--- src/rtl/ifmap_mem_ctrl.sv ---
// IFMAP spike memory: stores NUM_TS timesteps of a 1-bit ifmap, loaded beat by beat,
// and serves rows to NUM_PE PEs as NoC packets {dest, opcode, data}.
module ifmap_mem_ctrl #(
    parameter int unsigned IFMAP_SIZE = 25,
    parameter int unsigned NUM_TS     = 2,
    parameter int unsigned NUM_PE     = 5,
    parameter int unsigned PE_BASE    = 5,
    parameter int unsigned ADDR_W     = 4,
    parameter int unsigned OP_W       = 4,
    parameter int unsigned PKT_W      = ADDR_W + OP_W + IFMAP_SIZE,
    parameter int unsigned PIX_W      = $clog2(IFMAP_SIZE * IFMAP_SIZE),
    parameter int unsigned TS_W       = (NUM_TS > 1) ? $clog2(NUM_TS) : 1
) (
    input  logic             clk,
    input  logic             rst_n,
    input  logic             load_start,
    input  logic             ld_valid,
    output logic             ld_ready,
    input  logic [TS_W-1:0]  ld_ts,
    input  logic [PIX_W-1:0] ld_addr,
    input  logic             ld_data,
    output logic             loaded,
    input  logic             in_valid,
    output logic             in_ready,
    input  logic [PKT_W-1:0] in_pkt,
    output logic             out_valid,
    input  logic             out_ready,
    output logic [PKT_W-1:0] out_pkt,
    output logic [TS_W-1:0]  cur_ts,
    output logic             err_ts
);

    localparam int unsigned NPIX  = IFMAP_SIZE * IFMAP_SIZE;
    localparam int unsigned TOTAL = NUM_TS * NPIX;
    localparam int unsigned CNT_W = $clog2(TOTAL + 1);
    localparam int unsigned PTR_W = $clog2(IFMAP_SIZE + NUM_PE + 1);
    localparam int unsigned PE_W  = (NUM_PE > 1) ? $clog2(NUM_PE) : 1;
    localparam int unsigned ROW_W = (IFMAP_SIZE > 1) ? $clog2(IFMAP_SIZE) : 1;

    localparam logic [OP_W-1:0] OpWeightsDone = OP_W'(0);
    localparam logic [OP_W-1:0] OpPpeInput    = OP_W'(1);
    localparam logic [OP_W-1:0] OpRowsExh     = OP_W'(2);
    localparam logic [OP_W-1:0] OpTsDone      = OP_W'(15);

    typedef enum logic [1:0] {StIdle, StLoad, StBcast, StReply} state_e;

    state_e               r_state, w_state_nxt;
    logic                 r_loaded;
    logic [CNT_W-1:0]     r_count;
    logic [TS_W-1:0]      r_cur_ts;
    logic                 r_err_ts;
    logic [PTR_W-1:0]     r_ptr [NUM_PE];
    logic [PE_W-1:0]      r_bidx;
    logic                 r_out_valid;
    logic [PKT_W-1:0]     r_out_pkt;
    logic [IFMAP_SIZE-1:0] r_mem [NUM_TS][IFMAP_SIZE];

    logic            w_ld_hs, w_in_hs, w_out_hs, w_is_req, w_ts_last, w_last_beat, w_bcast_last;
    logic [OP_W-1:0] w_op;
    logic [31:0]     w_op_u, w_pix;
    logic [PE_W-1:0] w_req_pe;
    logic [ROW_W-1:0] w_row, w_col;
    logic [TS_W-1:0] w_ts_inc;
    logic            w_unused;

    assign w_ld_hs      = ld_valid & ld_ready;
    assign w_in_hs      = in_valid & in_ready;
    assign w_out_hs     = r_out_valid & out_ready;
    assign w_op         = in_pkt[IFMAP_SIZE +: OP_W];
    assign w_op_u       = 32'(w_op);
    assign w_is_req     = (w_op_u >= PE_BASE) && (w_op_u < PE_BASE + NUM_PE);
    assign w_req_pe     = PE_W'(w_op_u - PE_BASE);
    assign w_ts_last    = (32'(r_cur_ts) == NUM_TS - 1);
    assign w_ts_inc     = r_cur_ts + TS_W'(1);
    assign w_last_beat  = (r_count == CNT_W'(TOTAL - 1));
    assign w_bcast_last = (32'(r_bidx) == NUM_PE - 1);
    assign w_pix        = 32'(ld_addr);
    assign w_row        = ROW_W'(w_pix / IFMAP_SIZE);
    assign w_col        = ROW_W'(w_pix % IFMAP_SIZE);
    // Dest and data of requests carry no information for this node.
    assign w_unused     = ^{in_pkt[PKT_W-1:IFMAP_SIZE+OP_W], in_pkt[IFMAP_SIZE-1:0]};

    assign ld_ready  = (r_state == StLoad);
    // load_start has priority, so a coincident request is refused.
    assign in_ready  = (r_state == StIdle) & r_loaded & ~load_start;
    assign loaded    = r_loaded;
    assign out_valid = r_out_valid;
    assign out_pkt   = r_out_pkt;
    assign cur_ts    = r_cur_ts;
    assign err_ts    = r_err_ts;

    function automatic logic [IFMAP_SIZE-1:0] row_of(input logic [TS_W-1:0] ts,
                                                     input logic [ROW_W-1:0] r);
        return r_mem[ts][r];
    endfunction

    function automatic logic [PKT_W-1:0] mk_pkt(input int unsigned dest,
                                                 input logic [OP_W-1:0] op,
                                                 input logic [IFMAP_SIZE-1:0] data);
        return {ADDR_W'(dest), op, data};
    endfunction

    // Next-state logic.
    always_comb begin
        w_state_nxt = r_state;
        unique case (r_state)
            StIdle: begin
                if (load_start) begin
                    w_state_nxt = StLoad;
                end else if (w_in_hs) begin
                    if (w_op == OpWeightsDone) begin
                        w_state_nxt = StBcast;
                    end else if (w_op == OpTsDone) begin
                        if (!w_ts_last) w_state_nxt = StBcast;
                    end else if (w_is_req) begin
                        w_state_nxt = StReply;
                    end
                end
            end
            StLoad:  if (w_ld_hs && w_last_beat) w_state_nxt = StIdle;
            StBcast: if (w_out_hs && w_bcast_last) w_state_nxt = StIdle;
            StReply: if (w_out_hs) w_state_nxt = StIdle;
            default: w_state_nxt = StIdle;
        endcase
    end

    // State, load counter, row pointers and the registered reply packet.
    always_ff @(posedge clk or negedge rst_n) begin
        if (!rst_n) begin
            r_state     <= StIdle;
            r_loaded    <= 1'b0;
            r_count     <= '0;
            r_cur_ts    <= '0;
            r_err_ts    <= 1'b0;
            r_bidx      <= '0;
            r_out_valid <= 1'b0;
            r_out_pkt   <= '0;
            for (int k = 0; k < NUM_PE; k++) r_ptr[k] <= '0;
        end else begin
            r_state <= w_state_nxt;
            case (r_state)
                StIdle: begin
                    if (load_start) begin
                        r_loaded <= 1'b0;
                        r_count  <= '0;
                    end else if (w_in_hs) begin
                        if (w_op == OpWeightsDone ||
                            (w_op == OpTsDone && !w_ts_last)) begin
                            for (int k = 0; k < NUM_PE; k++) r_ptr[k] <= PTR_W'(k);
                            r_bidx      <= '0;
                            r_out_valid <= 1'b1;
                            if (w_op == OpTsDone) begin
                                r_cur_ts  <= w_ts_inc;
                                r_out_pkt <= mk_pkt(PE_BASE, OpPpeInput, row_of(w_ts_inc, '0));
                            end else begin
                                r_out_pkt <= mk_pkt(PE_BASE, OpPpeInput, row_of(r_cur_ts, '0));
                            end
                        end else if (w_op == OpTsDone) begin
                            r_err_ts <= 1'b1;
                        end else if (w_is_req) begin
                            r_out_valid <= 1'b1;
                            if (32'(r_ptr[w_req_pe]) < IFMAP_SIZE) begin
                                r_out_pkt <= mk_pkt(PE_BASE + 32'(w_req_pe), OpPpeInput,
                                                    row_of(r_cur_ts, ROW_W'(r_ptr[w_req_pe])));
                                r_ptr[w_req_pe] <= r_ptr[w_req_pe] + PTR_W'(NUM_PE);
                            end else begin
                                r_out_pkt <= mk_pkt(PE_BASE + 32'(w_req_pe), OpRowsExh, '0);
                            end
                        end
                    end
                end
                StLoad: begin
                    if (w_ld_hs) begin
                        r_count <= r_count + CNT_W'(1);
                        if (w_last_beat) r_loaded <= 1'b1;
                    end
                end
                StBcast: begin
                    if (w_out_hs) begin
                        r_ptr[r_bidx] <= PTR_W'(32'(r_bidx) + NUM_PE);
                        if (w_bcast_last) begin
                            r_out_valid <= 1'b0;
                        end else begin
                            r_bidx    <= r_bidx + PE_W'(1);
                            r_out_pkt <= mk_pkt(PE_BASE + 32'(r_bidx) + 1, OpPpeInput,
                                                row_of(r_cur_ts, ROW_W'(32'(r_bidx) + 1)));
                        end
                    end
                end
                StReply: if (w_out_hs) r_out_valid <= 1'b0;
                default: ;
            endcase
        end
    end

    // Spike storage write port; out-of-range beats are counted but dropped.
    always_ff @(posedge clk) begin
        if (w_ld_hs && (32'(ld_ts) < NUM_TS) && (w_pix < NPIX)) begin
            r_mem[ld_ts][w_row][w_col] <= ld_data;
        end
    end

endmodule
--- config.mk ---
export PLATFORM = ihp-sg13g2
export DESIGN_NAME = ifmap_mem_ctrl
export DESIGN_NICKNAME = d
export VERILOG_FILES = /design/src/rtl/ifmap_mem_ctrl.sv
export SDC_FILE = /design/constraint.sdc
export NUM_CORES = 2
export LEC_CHECK = 0
export BUFFER_PORTS_ARGS = -buffer_cell sg13g2_buf_2
export CORE_UTILIZATION = 45
export DETAILED_ROUTE_END_ITERATION = 12
export GPL_ROUTABILITY_DRIVEN = 0
export PLACE_DENSITY = 0.65
export SYNTH_ARGS = -nofsm -noshare
export SYNTH_HDL_FRONTEND = slang
export SYNTH_SLANG_ARGS = --single-unit
export TNS_END_PERCENT = 20
--- constraint.sdc ---
create_clock -name clk -period 7.5 [get_ports clk]
set_clock_uncertainty 0.2 [all_clocks]
set_input_delay 1.125 -clock clk [delete_from_list [all_inputs] [get_ports clk]]
set_output_delay 1.125 -clock clk [all_outputs]
set_load 0.02 [all_outputs]
==> impl_results.md <==
* P&R area growth vs syn at 11.0%
* DP Area at 147000 sq um
* Post-cts hold buffer count at 0
* Routed Metal3 length at 154000 um
* Failing checks: fanout limit
* Primary FF master, synth: dfrbpq_1
* Comb power frac at 14.2%
* Post-synthesis register bit count at 1326
* Metal4 wire length at 13200 um
* Multi-input logic area at 65300 sq um
* Synth area leaders: dfrbpq_1 46%, mux2_1 18%, mux4_1 11%
* Pwr/cell area at 123 nW/um^2
* Crit Path Class: input pin to flop
* Total GRT Usage at 11.6%
* Period utilization at 84.6%
* Min-Delay Path Depth at 2
* Crit path launch type: input pin
* Worst path cell trace: buf_2, buf_1, buf_1, nor2b_1, a21o_1, nor2_1, or3_1, a21o_1, and4_1, a21o_2, xor2_1, o21ai_1, buf_1, buf_1, a21oi_2, a221oi_1, buf_1, buf_1, nand3_1, mux2_1
* Slew Limit Fails at 0
* CTS clk-pin slew, worst paths at 20 ps
* Sw frac at 22.6%
* Core Rows at 148
* Gr ovfl total at 0
* # DRC at 0
* Die span in x at 596 um
* CP Max Fanout at 8
* Clock Latency Late Sink at 450 ps
* Starting Density at 45.2%
* Post_cts resized at 0
* Num CTS Buffers at 215
* Die ar. at 355000 sq um
* Post-layout net count at 8301
* Reg power frac at 52.0%
* Peak VDD IR at 0.00797 V
* RSZ-0062 raised after global routing: false
* Crit path DAT at 6460 ps
* Tapcell Cnt at 0
* Wl on Metal2 at 160000 um
* Most common cell on crit path: buf_1
* Pre-antenna DRT Iters at 5
* Final setup fails at 0
* Pre-CTS setup slack at 775 ps
* Routed WL at 329000 um
* Non-Filler Cell Area, Final at 157000 sq um
* Max incr delay on CP at 1160 ps
* Synth top cells by count: 1422 x mux2_1, 1326 x dfrbpq_1, 546 x nand2_1, 465 x buf_1, 401 x mux4_1
* TritonCTS clock tree: done
* Post-Syn Area at 142000 sq um
* Hold WC Path Type: flop to flop
* Max-fanout violation count at 1
* Final min period at 6340 ps
* Area of the core at 314000 sq um
* Fin worst setup slack at 1160 ps
* Register area at 65000 sq um
* P_sw at 4.38 mW
* Ports at 90
* Initial antenna violation count at 3
* CP required at 7620 ps
* Overall power at 19.4 mW
* Layout cell share with drive strength beyond 1 at 5.94%
* Post-DP HPWL at 255000 um
* Die Y at 596 um
* DRT iter0 DRCs at 3935
* Vias at 55.8k
* Clk sinks at 1326
* Htree depth at 5
* Clk buf depth at 4
* WL per Instance at 39.9 um
* Clock power frac at 33.8%
* R2R cell count at 11
* Internal power at 15.0 mW
* Synth cell types at 41
* Cells after synthesis at 6670
* Leak pwr at 10700 nW
* Setup_tns at 0 ps
* Root Buffer: buf_16
* Slowest CP cell: a221oi_1
* Synth Area per Inst at 21.2 sq um
* Sequential element share of the synthesized area at 45.9%
* Normalized max-slew margin at 42.0%
* Vias/cell at 6.75
* Most common cell in the netlist: mux2_1
* Share of the synthesized area in the top cell type at 45.9%
* FILL cells at 16.9k
* First-pass GRT wire length at 473000 um
* Vias in the first global route at 57.0k
* Synth Warn # at 1
* Number of port buffers at 58
* Final ANT Viol Nets at 0
* Worst-Margin Slew at 1450 ps
* F_max at 158 MHz
* Largest net degree at the start of global routing at 17
* CP Capture Type: flop
* Postcts setup bufs at 0
* Run status: finished with violations
* Cell taking the most area after synthesis: dfrbpq_1
* Fin. Hold Viols at 0
* Max_cap viols at 0
layout make-up:
class	count	area share (%)
diodes	2	0.00692
clock buffers	221	6.38
clock inverters	1	0.00462
inverters	29	0.104
multi-input cells	4385	41.5
flip-flops and latches	1326	41.3
tie cells	1252	5.78
repair buffers	1041	4.90
worst paths after layout:
check                                  startpoint                 endpoint  slack [ps]
max                                    ld_addr[7]  r_mem[0][515]$_DFFE_PP_        1160
min                        out_pkt[7]$_DFFE_PN0P_   out_pkt[7]$_DFFE_PN0P_          80
max reg2reg                r_state[1]$_DFFE_PN0P_  r_mem[0][259]$_DFFE_PP_        3170
min reg2reg                out_pkt[7]$_DFFE_PN0P_   out_pkt[7]$_DFFE_PN0P_          80
max in group asynchronous                   rst_n   r_count[4]$_DFFE_PN0P_        5590
min in group asynchronous                   rst_n   out_pkt[2]$_DFFE_PN0P_         930
worst max-delay path, delay by kind of cell:
family / cells / cell delay (ps)
AOI/OAI and AO/OA: 6 / 2110
xor gates and xnor gates: 1 / 210
buffers and inverters: 7 / 1750
muxes: 1 / 170
and+or+nand+nor: 5 / 1110
state kept, by name (all words and copies together) (netlist names):
signal and cells:
r_mem 1250, out_pkt 31, r_ptr 25, r_count 11, r_bidx 3, r_state 2, cur_ts 1, err_ts 1
loaded 1, out_valid 1
metrics by stage:
stage	utilization, %	hold slack (ps)	cells
CTS	50.1	82.4	8255
floorplan	-	62.3	7920
global route	50.1	91.8	8255
finish	50.1	78.5	8257
global placement	46.9	72.8	8033
detailed placement	46.9	75.8	8033
power groups by stage:
stage                     combinational [mW]  clock, mW  sequential, mW
after detailed placement                2.69          0            10.2
after global routing                    2.96       6.81            10.1
after floorplan                         2.53          0            10.1
after CTS                               2.70       6.54            10.1
after global placement                  2.65          0            10.1
final                                   2.75       6.55            10.1
cell usage in the layout (no fill, tap or decap), drive strengths merged:
master / n
and3: 13
nor2: 372
nand2b: 43
nor4: 114
inv: 30
nand3: 374
tiehi: 1250
antennanp: 2
or3: 5
tielo: 2
and4: 6
mux2: 1424
nor2b: 49
a21oi: 162
mux4: 401
nor3: 287
xnor2: 16
nand4: 142
and2: 37
a22oi: 60
a21o: 35
or2: 27
o21ai: 192
nand3b: 11
a221oi: 48
dfrbpq: 1326
nand2: 557
buf: 1262
xor2: 10
metal layers:
| layer | share of wire [%] | global-route usage, % |
|---|---|---|
| Metal2 | 49 | 26.6 |
| Metal3 | 47 | 19.8 |
| Metal5 | 0.56 | 0.188 |
| Metal4 | 4.0 | 0.383 |
cell families (layout without fill, tap and decap cells):
| kind of cell | Yosys count | in the layout | synth area share (%) |
|---|---|---|---|
| multiplexers | 1825 | 1825 | 29.0 |
| buffers and inverters | 957 | 1292 | 8.06 |
| AO/OA/AOI/OAI | 497 | 497 | 3.56 |
| AND/OR/NAND/NOR | 2037 | 2037 | 13.2 |
| flip-flops | 1326 | 1326 | 45.9 |
| XOR/XNOR | 26 | 26 | 0.266 |
| other | 2 | 1254 | 0.0102 |
Power figures use the tool's default switching activity.
